`src/rtl/noc_pkg.sv`:
```
// -----------------------------------------------------------------------------
// noc_pkg
// Shared constants and small helpers for the mesh NoC router datapath.
//   FLIT_WIDTH : default flit width in bits
//   FIFO_DEPTH : default flit buffer depth in words
//   fifo_op_e  : the push/pop combination a FIFO performs on a given edge
// -----------------------------------------------------------------------------
package noc_pkg;

    localparam int FLIT_WIDTH = 18;
    localparam int FIFO_DEPTH = 64;

    // Encoded as {push, pop} so the decode below is a plain cast.
    typedef enum logic [1:0] {
        FIFO_IDLE = 2'b00,
        FIFO_POP  = 2'b01,
        FIFO_PUSH = 2'b10,
        FIFO_BOTH = 2'b11
    } fifo_op_e;

    function automatic fifo_op_e fifo_op(input logic push, input logic pop);
        return fifo_op_e'({push, pop});
    endfunction

endpackage

```
`src/rtl/fifo_mem.sv`:
```
// -----------------------------------------------------------------------------
// fifo_mem
// Register-array storage for sync_fifo: synchronous write, asynchronous read.
// Ports:
//   clk   : write clock (rising edge)
//   we    : write enable
//   waddr : write address
//   wdata : write data
//   raddr : read address
//   rdata : combinational read data at raddr
// -----------------------------------------------------------------------------
module fifo_mem
    import noc_pkg::*;
#(
    parameter int WIDTH  = FLIT_WIDTH,
    parameter int LENGTH = FIFO_DEPTH,
    parameter int AW     = $clog2(LENGTH)
) (
    input  logic             clk,
    input  logic             we,
    input  logic [AW-1:0]    waddr,
    input  logic [WIDTH-1:0] wdata,
    input  logic [AW-1:0]    raddr,
    output logic [WIDTH-1:0] rdata
);

    logic [WIDTH-1:0] mem [LENGTH];

    // NOTE: the array has no reset; the controller never exposes an unwritten
    // word, and leaving it out keeps this mappable onto plain register/RAM cells.
    always_ff @(posedge clk) begin
        if (we) begin
            mem[waddr] <= wdata;
        end
    end

    assign rdata = mem[raddr];

endmodule

```
`src/rtl/sync_fifo.sv`:
```
// -----------------------------------------------------------------------------
// sync_fifo
// Single-clock show-ahead (first-word fall-through) FIFO used as the flit
// buffer in the NoC router ports. The head word is presented on data_out with
// zero latency; full/empty are decoded from the registered occupancy count so
// they have no combinational path from read/write.
// Ports:
//   clk      : system clock, rising edge
//   rst      : asynchronous active-low reset (clears pointers and count only)
//   write    : push request, ignored when full unless read is also accepted
//   read     : pop request, ignored when empty
//   data_in  : word to push
//   data_out : current head word, zero when empty
//   full     : LENGTH words held
//   empty    : no words held
// -----------------------------------------------------------------------------
module sync_fifo
    import noc_pkg::*;
#(
    parameter int WIDTH  = FLIT_WIDTH,
    parameter int LENGTH = FIFO_DEPTH
) (
    input  logic             clk,
    input  logic             rst,
    input  logic             write,
    input  logic             read,
    input  logic [WIDTH-1:0] data_in,
    output logic [WIDTH-1:0] data_out,
    output logic             full,
    output logic             empty
);

    localparam int PTR_W = $clog2(LENGTH);
    localparam int CNT_W = $clog2(LENGTH + 1);

    // Explicit wrap point so LENGTH need not be a power of two.
    localparam logic [PTR_W-1:0] PTR_LAST   = PTR_W'(LENGTH - 1);
    localparam logic [PTR_W-1:0] PTR_ONE    = PTR_W'(1);
    localparam logic [CNT_W-1:0] CNT_FULL   = CNT_W'(LENGTH);
    localparam logic [CNT_W-1:0] CNT_ONE    = CNT_W'(1);

    logic [PTR_W-1:0] wr_ptr;
    logic [PTR_W-1:0] rd_ptr;
    logic [CNT_W-1:0] count;
    logic             wr_en;
    logic             rd_en;
    logic [WIDTH-1:0] head_word;
    fifo_op_e         op;

    assign full  = (count == CNT_FULL);
    assign empty = (count == '0);

    // A write into a full FIFO is still accepted when a read frees the head
    // slot on the same edge.
    assign wr_en = write & (~full | read);
    assign rd_en = read & ~empty;
    assign op    = fifo_op(wr_en, rd_en);

    // NOTE: sequential state uses non-blocking assignments so every register
    // samples pre-edge values regardless of statement order.
    always_ff @(posedge clk or negedge rst) begin
        if (!rst) begin
            wr_ptr <= '0;
            rd_ptr <= '0;
            count  <= '0;
        end else begin
            if (wr_en) begin
                wr_ptr <= (wr_ptr == PTR_LAST) ? '0 : wr_ptr + PTR_ONE;
            end
            if (rd_en) begin
                rd_ptr <= (rd_ptr == PTR_LAST) ? '0 : rd_ptr + PTR_ONE;
            end
            case (op)
                FIFO_PUSH: count <= count + CNT_ONE;
                FIFO_POP:  count <= count - CNT_ONE;
                default:   count <= count;
            endcase
        end
    end

    fifo_mem #(
        .WIDTH  (WIDTH),
        .LENGTH (LENGTH),
        .AW     (PTR_W)
    ) u_mem (
        .clk   (clk),
        .we    (wr_en),
        .waddr (wr_ptr),
        .wdata (data_in),
        .raddr (rd_ptr),
        .rdata (head_word)
    );

    // Masking keeps stale or never-written storage off the output while empty.
    assign data_out = empty ? '0 : head_word;

endmodule

```
`config.mk`:
```
export PLATFORM = ihp-sg13g2
export DESIGN_NAME = sync_fifo
export DESIGN_NICKNAME = d
export VERILOG_FILES = /design/src/rtl/noc_pkg.sv /design/src/rtl/fifo_mem.sv /design/src/rtl/sync_fifo.sv
export SDC_FILE = /design/constraint.sdc
export NUM_CORES = 1
export LEC_CHECK = 0
export ABC_AREA = 1
export BUFFER_PORTS_ARGS = -buffer_cell sg13g2_buf_2
export CELL_PAD_IN_SITES_DETAIL_PLACEMENT = 1
export CELL_PAD_IN_SITES_GLOBAL_PLACEMENT = 1
export CORE_MARGIN = 20
export CORE_UTILIZATION = 46
export DETAILED_ROUTE_END_ITERATION = 10
export PLACE_DENSITY = 0.75
export SLEW_MARGIN = 5
export SYNTH_ARGS = -nofsm -noshare
export SYNTH_HDL_FRONTEND = slang
export SYNTH_SLANG_ARGS = --single-unit
```
`constraint.sdc`:
```
create_clock -name clk -period 1.3 [get_ports clk]
set_input_delay 0.195 -clock clk [delete_from_list [all_inputs] [get_ports clk]]
set_output_delay 0.195 -clock clk [all_outputs]
set_load 0.05 [all_outputs]
```
Yosys cells after proc, flatten, opt, wreduce, memory -nomap -nowiden --
Memories as Yosys holds them, arrays and structs flattened. Cells that the tools add are included.
Storage, ports and cells: register bits after elaboration 19, memory bits (writable) 1152, bits of input ports 22, output and inout port bits 20, word-level logic and storage cells 26, memories kept 1
Operators by class: $add $sub $neg 4, eq/ne operators 5, multiplexer cells 6, bitwise gates (word level) 5, reductions and logical operators 2
Memory list:
- u_mem.mem | depth 64, width 18, read ports 1, clocked after Yosys merged registers in 0, write ports 1, line fifo_mem.sv:27 | logic [WIDTH-1:0] mem [LENGTH];
Operator list (number):
- two-way mux 18 bit | 1
- case mux 7 bit (2 select lines) | 1
- adder 6 x 1 -> 6 bit, second input constant | 2
- == test 6 bit, second input constant | 2
- two-way mux 6 bit | 2
- adder 7 x 1 -> 7 bit, second input constant | 1
- == test 7 bit, second input constant | 1
- zero test 7 bit | 1
- subtractor 7 x 1 -> 7 bit, second input constant | 1
- bitwise AND 1 bit | 2
- == test 2 x 1 -> 1 bit, second input constant | 1
- == test 2 bit, second input constant | 1
- two-way mux 1 bit | 2
- inverter 1 bit | 2
- nonzero test 2 bit | 1
- bitwise OR 1 bit | 1

Logic depth before layout (Yosys ltp) --
Gate-level depths: netlist of run 1.
depth in word-level cells 6, mapped depth 17, depth with buffers taken out 14

By module --
From an unflattened synthesis of run 1, not the netlist that was laid out.
Second synthesis, totals: cell total of the unflattened synthesis 6887, area total of the unflattened synthesis 111953.9 µm²
Modules (own cells, without submodules):
- fifo_mem | times used 1, cells an instance 6752, area an instance 109932.7 µm², sequential area each 56435.1 µm²
- sync_fifo | times used 1, cells an instance 135, area an instance 2021.2 µm², sequential area each 930.8 µm²

Least setup slack after synthesis of run 1 --
Ideal clock, no wire load.
path type reg2reg, start point register count[0], end point memory u_mem.mem[14][15] (netlist bit), library setup time 0.128 ns, arrival 1.505 ns, setup slack -0.333 ns, cell stages (with the launch flop) 15, buffers on the path 4, period minus slack after synthesis 1.633 ns, cells stage by stage dfrbpq_1 -> buf_8 -> nor2_1 -> nand2_2 -> nor4_2 -> nand2b_1 -> nand2_2 -> nor2b_2 -> and2_1 -> buf_4 -> nand2_2 -> buf_8 -> buf_8 -> nand2_1 -> o21ai_1
Between the ends: word-level cells in the longest chain between the ends 6
Ends and longest elaborated chain:
- from (decl) | line sync_fifo.sv:44 | logic [CNT_W-1:0] count;
- from (signal assigned) | line sync_fifo.sv:74 | FIFO_PUSH: count <= count + CNT_ONE;
- from (signal assigned) | line sync_fifo.sv:75 | FIFO_POP: count <= count - CNT_ONE;
- from (signal assigned) | line sync_fifo.sv:76 | default: count <= count;
- == test 7 bit | line sync_fifo.sv:50 | assign full = (count == CNT_FULL);
- named net full | line sync_fifo.sv:29 | output logic full,
- inverter 1 bit | line sync_fifo.sv:55 | assign wr_en = write & (~full | read);
- bitwise OR 1 bit | line sync_fifo.sv:55
- bitwise AND 1 bit | line sync_fifo.sv:55
- two-way mux 1 bit | line fifo_mem.sv:32 | if (we) begin
- two-way mux 1 bit (implied by the code) | line fifo_mem.sv:33 | mem[waddr] <= wdata;
- to (decl) | line fifo_mem.sv:27
The timed path passes the listed nets, and every way through them passes these cells.

Worst setup path after layout of run 1 --
start point register rd_ptr[0], end point output port data_out[7]
Between the ends: word-level cells in the longest chain between the ends 2
Ends and longest elaborated chain:
- from (decl) | line sync_fifo.sv:43 | logic [PTR_W-1:0] rd_ptr;
- from (signal assigned) | line sync_fifo.sv:71 | rd_ptr <= (rd_ptr == PTR_LAST) ? '0 : rd_ptr + PTR_ONE;
- memory (64 x 18 bit)
- two-way mux 18 bit | line sync_fifo.sv:95 | assign data_out = empty ? '0 : head_word;
- to (decl) | line sync_fifo.sv:28 | output logic [WIDTH-1:0] data_out,
No other way between the ends.

==> flow_summary.yaml, run 1 <==
synthesis:
  syn_area_sq_um: 104000
  yosysWarnings: 1
  synth.distinct_cells: 31
  ys_seq_area_share_pct: 54.9
  synth_top_cells_by_area: "dfrbpq_1, o21ai_1, nand2_1"
  syn_inst: 6201
  synth_area_per_cell_sq_um: 16.8
  ys_ff_latch: 1171
  yosysTopAreaCell: "dfrbpq_1"
  yosysTopAreaCellShare_pct: 54.9
detailed_routing:
  routed_wl_mm: 327
  wl_metal4_mm: 27.4
  via_count: 57000
  wire_per_inst_um: 35.9
  viasPerCell: 6.27
  metal2_length_mm: 173
  antenna_left: 0
  first_pass_iters: 5
  drc: 0
  drtIter0Drc: 4385
  wl_metal3_mm: 126
placed_design:
  io_buffers: 41
  place_congestion: 0.490
  place_inst: 8794
  dpl.hpwl_mm: 217
die:
  taps: 0
  die_h_um: 516
  initial_core_util_pct: 46.4
  dieArea_sq_um: 267000
  die_w_um: 516
  core_sq_um: 225000
  io_pins: 42
  placementRows: 125
cells_and_area:
  fill_cells: 14300
  drive_gt1_share_pct: 15.9
  instances_no_fill: 9104
  syn2layout_area_growth_pct: 37.3
  post-route-util_pct: 63.7
  final_nets: 9113
clock_tree:
  clock_latency_ns: 0.44
  cts.sink_count: 1171
  clk_pin_slew_worst_paths_ns: 0.03
  numCtsBuffers: 196
  cts.htree.levels: 5
  tritoncts: "done"
  root_buffer: "buf_16"
  clk_path_buf_depth: 4
sta:
  post-route-min-period_ns: 2.55
  drv_fanout: 1
  slew_headroom_pct: 84.5
  timing.final.ws_setup_ns: -1.25
  max_freq_ghz: 0.393
  slew_violations: 0
  worst_pin_slew_ns: 0.388
  whs_ns: 0.0954
  final_hold_viol_count: 0
  rsz0062_at_grt: "yes"
  skew_ns: 0.0100
  setup_viol: 1188
  fin_crit_sh_pct: 196
setup_path:
  start_kind: "flop"
  critical_path_class: "reg2out"
  ff2ff_path_depth: 16
  crit_path_end_kind: "output pin"
  rr_startpoint: "count[2]$_DFFE_PN0P_"
  reg2reg_slack_ns: -0.46
  worstPathMaxFanout: 8
  arrival_ns: 2.35
  cp_data_required_time_ns: 1.11
  r2r-end: "u_mem.mem[55][3]$_DFFE_PP_"
outcome:
  status: "complete, but fails checks"
  violations: "fanout limit, setup timing"
grt:
  grt_pass1_wl_mm: 434
  grt_usage_pct: 14.0
  grt_pass1_vias: 54800
  antenna_found_initial: 1
  grt.overflow.total: 0
  grt_max_degree: 17
pwr:
  seq_power_share_pct: 42.4
  p_leak_nw: 5230
  power.density_nw_per_um2: 1070
  ir_worst_vdd_uv: 37700
  p_int_mw: 109
  fin_total_pwr_mw: 154
  switching_share_pct: 29.0
  power.switching_mw: 44.6
  p_comb_share_pct: 34.4
  pwr-share-clk_pct: 23.2
run:
  maxCapViolCount: 0
worst_hold_path:
  hold_class: "in2async"
-- sequential cells by signal, summed over array words and instances (netlist names) --
signal	count
count	7
u_mem.mem	1152
wr_ptr	6
rd_ptr	6
-- power by group through the flow --
stage,logic (mW),clock network (mW),registers (mW)
final,52.8,35.7,65.2
after floorplan,22.4,0,64.0
after detailed placement,45.4,0,65.2
after global routing,56.3,36.9,65.8
after CTS,49.0,35.3,64.9
after global placement,43.8,0,64.8
-- kinds of logic after synthesis --
| group | Yosys count | share of synthesized area [%] |
|---|---|---|
| simple gates | 2830 | 22.4 |
| compound gates | 1494 | 13.2 |
| flops | 1171 | 54.9 |
| buf+inv | 690 | 9.25 |
| xor+xnor | 15 | 0.209 |
| other cells | 1 | 0.00695 |
-- what timing repair did --
| action | in CTS | in global routing |
|---|---|---|
| pin swaps | 103 | 103 |
| setup buffers | 31 | 83 |
| hold endpoints to repair | 4 | 0 |
| gates resized for setup | 242 | 342 |
| setup endpoints to repair | 1180 | 1188 |
| hold buffers | 2 | 0 |
-- area by class of cell --
cell class	count	area (sq um)	share of cell area, %
antenna	1	5.44	0.00380
clock buffer	210	9530	6.64
inverter	50	336	0.234
multi-input combinational	4339	37900	26.5
sequential	1171	57400	40.0
tie	1152	8360	5.83
timing repair buffer	2181	29800	20.8
-- worst max-delay path, cell delays in order, from the launching register on --
cell      delay [ns]
dfrbpq_2        0.23
buf_1           0.11
nand2_2         0.08
inv_4           0.06
buf_8           0.11
buf_4           0.15
buf_8           0.10
nand2_1         0.04
nand3_1         0.05
nand3_1         0.22
nand3_1         0.15
buf_8           0.11
nand3_1         0.11
a21oi_1         0.12
buf_2           0.15
buf_8           0.11
-- worst max-delay path by stage --
stage                                startpoint                          end  slack (ns)  cells past startpoint
after floorplan            count[3]$_DFFE_PN0P_  u_mem.mem[14][15]$_DFFE_PP_       -0.32                     14
after global placement    rd_ptr[0]$_DFFE_PN0P_                  data_out[6]       -0.95                     14
after detailed placement  rd_ptr[0]$_DFFE_PN0P_                  data_out[6]       -1.17                     15
after CTS                 rd_ptr[0]$_DFFE_PN0P_                  data_out[8]       -1.24                     14
after global routing      rd_ptr[0]$_DFFE_PN0P_                  data_out[5]       -1.45                     15
final                     rd_ptr[0]$_DFFE_PN0P_                  data_out[7]       -1.25                     15
-- per-layer routing --
metal   part of all wire, %  vias to the layer above  track usage (%)
Metal2                   53                    27800             35.9
Metal1                    -                    26500                -
Metal4                  8.4                       35             1.30
Metal3                   39                     2756             20.5
Metal5                 0.14                        -                0
-- cell usage in the layout (no fill, tap or decap), types with 2 or more instances in the layout --
master / n
a21o_1: 3
a21oi_1: 173
a21oi_2: 22
a221oi_1: 10
a22oi_1: 110
and2_2: 3
buf_1: 1174
buf_16: 320
buf_2: 264
buf_4: 111
buf_8: 520
dfrbpq_1: 1168
dfrbpq_2: 3
dlygate4sd3_1: 2
inv_1: 42
inv_2: 3
inv_4: 3
nand2_1: 1241
nand2_2: 178
nand2b_1: 558
nand3_1: 803
nand3b_1: 5
nor2_1: 13
nor2_2: 8
nor2b_1: 3
nor2b_2: 5
nor3_1: 9
o21ai_1: 1176
tiehi: 1152
xnor2_1: 14
-- synthesized netlist by cell type (all sizes together) --
master,number
nor4,2
a22oi,110
inv,50
dfrbpq,1171
xnor2,14
nor2b,8
nand4,1
nand2,1419
nand2b,558
tiehi,1
buf,640
o21ai,1176
nand3b,5
nor2,21
nor3,9
nand3,803
a221oi,10
a21oi,195
a21o,3
and2,4
xor2,1
-- per-stage QoR --
stage / instance area [sq um] / TNS [ns] / worst slack, ns
finish: 143000 / -367.88 / -1.25
global route: 143000 / -486.21 / -1.45
CTS: 140000 / -328.07 / -1.24
detailed placement: 128000 / -273.74 / -1.17
global placement: 128000 / -213.79 / -0.952
floorplan: 113000 / -341.81 / -0.315
(Power assumes the default switching activity.)
==> inputs of run 2 (changes only) <==
--- a/config.mk
+++ b/config.mk
@@ -10,9 +10,9 @@
 export CELL_PAD_IN_SITES_DETAIL_PLACEMENT = 1
 export CELL_PAD_IN_SITES_GLOBAL_PLACEMENT = 1
 export CORE_MARGIN = 20
-export CORE_UTILIZATION = 46
+export CORE_UTILIZATION = 51
 export DETAILED_ROUTE_END_ITERATION = 10
-export PLACE_DENSITY = 0.75
+export PLACE_DENSITY = 0.79
 export SLEW_MARGIN = 5
 export SYNTH_ARGS = -nofsm -noshare
 export SYNTH_HDL_FRONTEND = slang
==> constraint.sdc (replaced) <==
create_clock -name clk -period 2.4 [get_ports clk]
set_input_delay 0.36 -clock clk [delete_from_list [all_inputs] [get_ports clk]]
set_output_delay 0.36 -clock clk [all_outputs]
set_load 0.05 [all_outputs]
==> flow_summary.yaml, run 2 (synthesized netlist as in run 1, its figures left out) <==
detailed_routing:
  viasPerCell: 6.20
  via_count: 50300
  drc: 0
  dr.max_layer_used: "Metal5"
  wl_metal3_mm: 116
  wire_per_inst_um: 33.9
  wl_metal4_mm: 14.2
  first_pass_iters: 5
  antenna_left: 0
  routed_wl_mm: 275
  drtIter0Drc: 3053
  metal2_length_mm: 144
sta:
  drv_fanout: 1
  final_hold_viol_count: 0
  slew_headroom_pct: 73.0
  timing.final.ws_setup_ns: -0.287
  post-route-min-period_ns: 2.69
  setup_viol: 18
  setup_tns_ns: -3.20
  whs_ns: 0.215
  max_freq_ghz: 0.372
  fin_crit_sh_pct: 112
  worst_pin_slew_ns: 0.677
  skew_ns: 0.0127
  slew_violations: 0
  rsz0062_at_grt: "yes"
pwr:
  power.switching_mw: 22.0
  p_leak_nw: 4690
  p_int_mw: 55.9
  switching_share_pct: 28.3
  seq_power_share_pct: 45.3
  ir_worst_vdd_uv: 34600
  pwr-share-clk_pct: 24.5
  power.density_nw_per_um2: 617
  p_comb_share_pct: 30.2
clock_tree:
  clk_path_buf_depth: 4
  numCtsBuffers: 196
  cts.sink_count: 1171
  clk_pin_slew_worst_paths_ns: 0.03
  tritoncts: "done"
  root_buffer: "buf_16"
  cts.htree.levels: 5
  hold_buffers: 0
  clock_latency_ns: 0.43
setup_path:
  slowest_stage: "dfrbpq_1"
  worstPathMaxFanout: 8
  crit_path_end_kind: "output pin"
  arrival_ns: 2.33
  rr_startpoint: "count[0]$_DFFE_PN0P_"
  crit_start: "rd_ptr[3]$_DFFE_PN0P_"
  start_kind: "flop"
  critical_path_class: "reg2out"
  cp_data_required_time_ns: 2.04
  critPathMaxStageDelay_ns: 0.30
  cp_cell_sequence: "buf_1 -> buf_1 -> buf_1 -> nand3_1 -> nand3_1 -> nand3_1 -> a21oi_2 -> buf_8"
placed_design:
  dpl.hpwl_mm: 202
  place_congestion: 0.471
  io_buffers: 41
die:
  taps: 0
  die_w_um: 492
  core_sq_um: 202000
  io_pins: 42
  dieArea_sq_um: 243000
  placementRows: 118
  initial_core_util_pct: 51.8
  die_h_um: 492
worst_hold_path:
  hold_class: "in2async"
cells_and_area:
  final_cell_mix: "nand2_1, o21ai_1, dfrbpq_1"
  drive_gt1_share_pct: 9.81
  final_common_cell: "nand2_1"
  top_register: "u_mem.mem"
  fill_cells: 13000
  largest_reg_flops: 1152
  post-route-util_pct: 62.6
  syn2layout_area_growth_pct: 20.8
  reg_top3: "u_mem.mem x1152, count x7"
  final_nets: 8121
grt:
  antenna_found_initial: 1
  grt.overflow.total: 0
  grt_pass1_wl_mm: 401
  grt_usage_pct: 14.2
  grt_max_degree: 17
  grt_pass1_vias: 50900
outcome:
  violations: "fanout limit, setup timing"
  status: "complete, but fails checks"
run:
  maxCapViolCount: 0
run 2: cell type report:
class	count	area, sq um	area share, %
repair buffers	1189	13000	10.3
inverters	50	312	0.247
tie cells	1152	8360	6.63
multi-input cells	4339	37600	29.8
clock buffers	210	9530	7.55
flip-flops and latches	1171	57400	45.5
diodes	1	5.44	0.00431
run 2: what timing repair did:
action,4_1_cts,5_1_grt
pin swaps,91,74
gates cloned,0,0
gates resized for setup,253,79
endpoints found under the setup margin,18,19
setup buffers,21,21
run 2: power groups by stage:
| stage | Combinational [mW] | Clock [mW] | Sequential [mW] |
|---|---|---|---|
| after floorplan | 12.1 | 0 | 34.7 |
| after global placement | 19.6 | 0 | 35.2 |
| after detailed placement | 20.2 | 0 | 35.4 |
| after CTS | 22.5 | 19.0 | 35.2 |
| after global routing | 25.3 | 19.8 | 35.6 |
| final | 23.5 | 19.1 | 35.3 |
run 2: critical path: cells and delay by family, from the launching register on:
family,cells,cell delay (ns)
buffers and inverters,4,0.79
AND/OR/NAND/NOR,3,0.65
AO/OA/AOI/OAI,1,0.17
flip-flops,1,0.30
run 2: layer usage:
metal	up-vias	track usage, %
Metal3	1506	21.9
Metal2	24300	35.2
Metal1	24400	-
Metal4	19	0.905
Metal5	-	0.0624
run 2: worst paths after layout:
| path | endpoint | slack, ns | depth (start not counted) |
|---|---|---|---|
| min reg2reg | count[6]$_DFFE_PN0P_ | 0.28 | 1 |
| min in group clk | u_mem.mem[60][0]$_DFFE_PP_ | 0.22 | 3 |
| min | rd_ptr[0]$_DFFE_PN0P_ | 0.22 | 1 |
| max | data_out[0] | -0.29 | 8 |
| max in group asynchronous | wr_ptr[0]$_DFFE_PN0P_ | 1.86 | 2 |
| max reg2reg | u_mem.mem[31][8]$_DFFE_PP_ | 0.22 | 13 |
run 2: through the flow:
step	total power [mW]	instances	instance area (sq um)	setup WS (ns)
after floorplan	46.8	7352	113000	0.637
after global placement	54.8	7871	114000	-0.200
after detailed placement	55.6	7871	114000	-0.231
after CTS	76.7	8093	125000	-0.358
after global routing	80.7	8111	126000	-0.491
final	77.9	8112	126000	-0.287
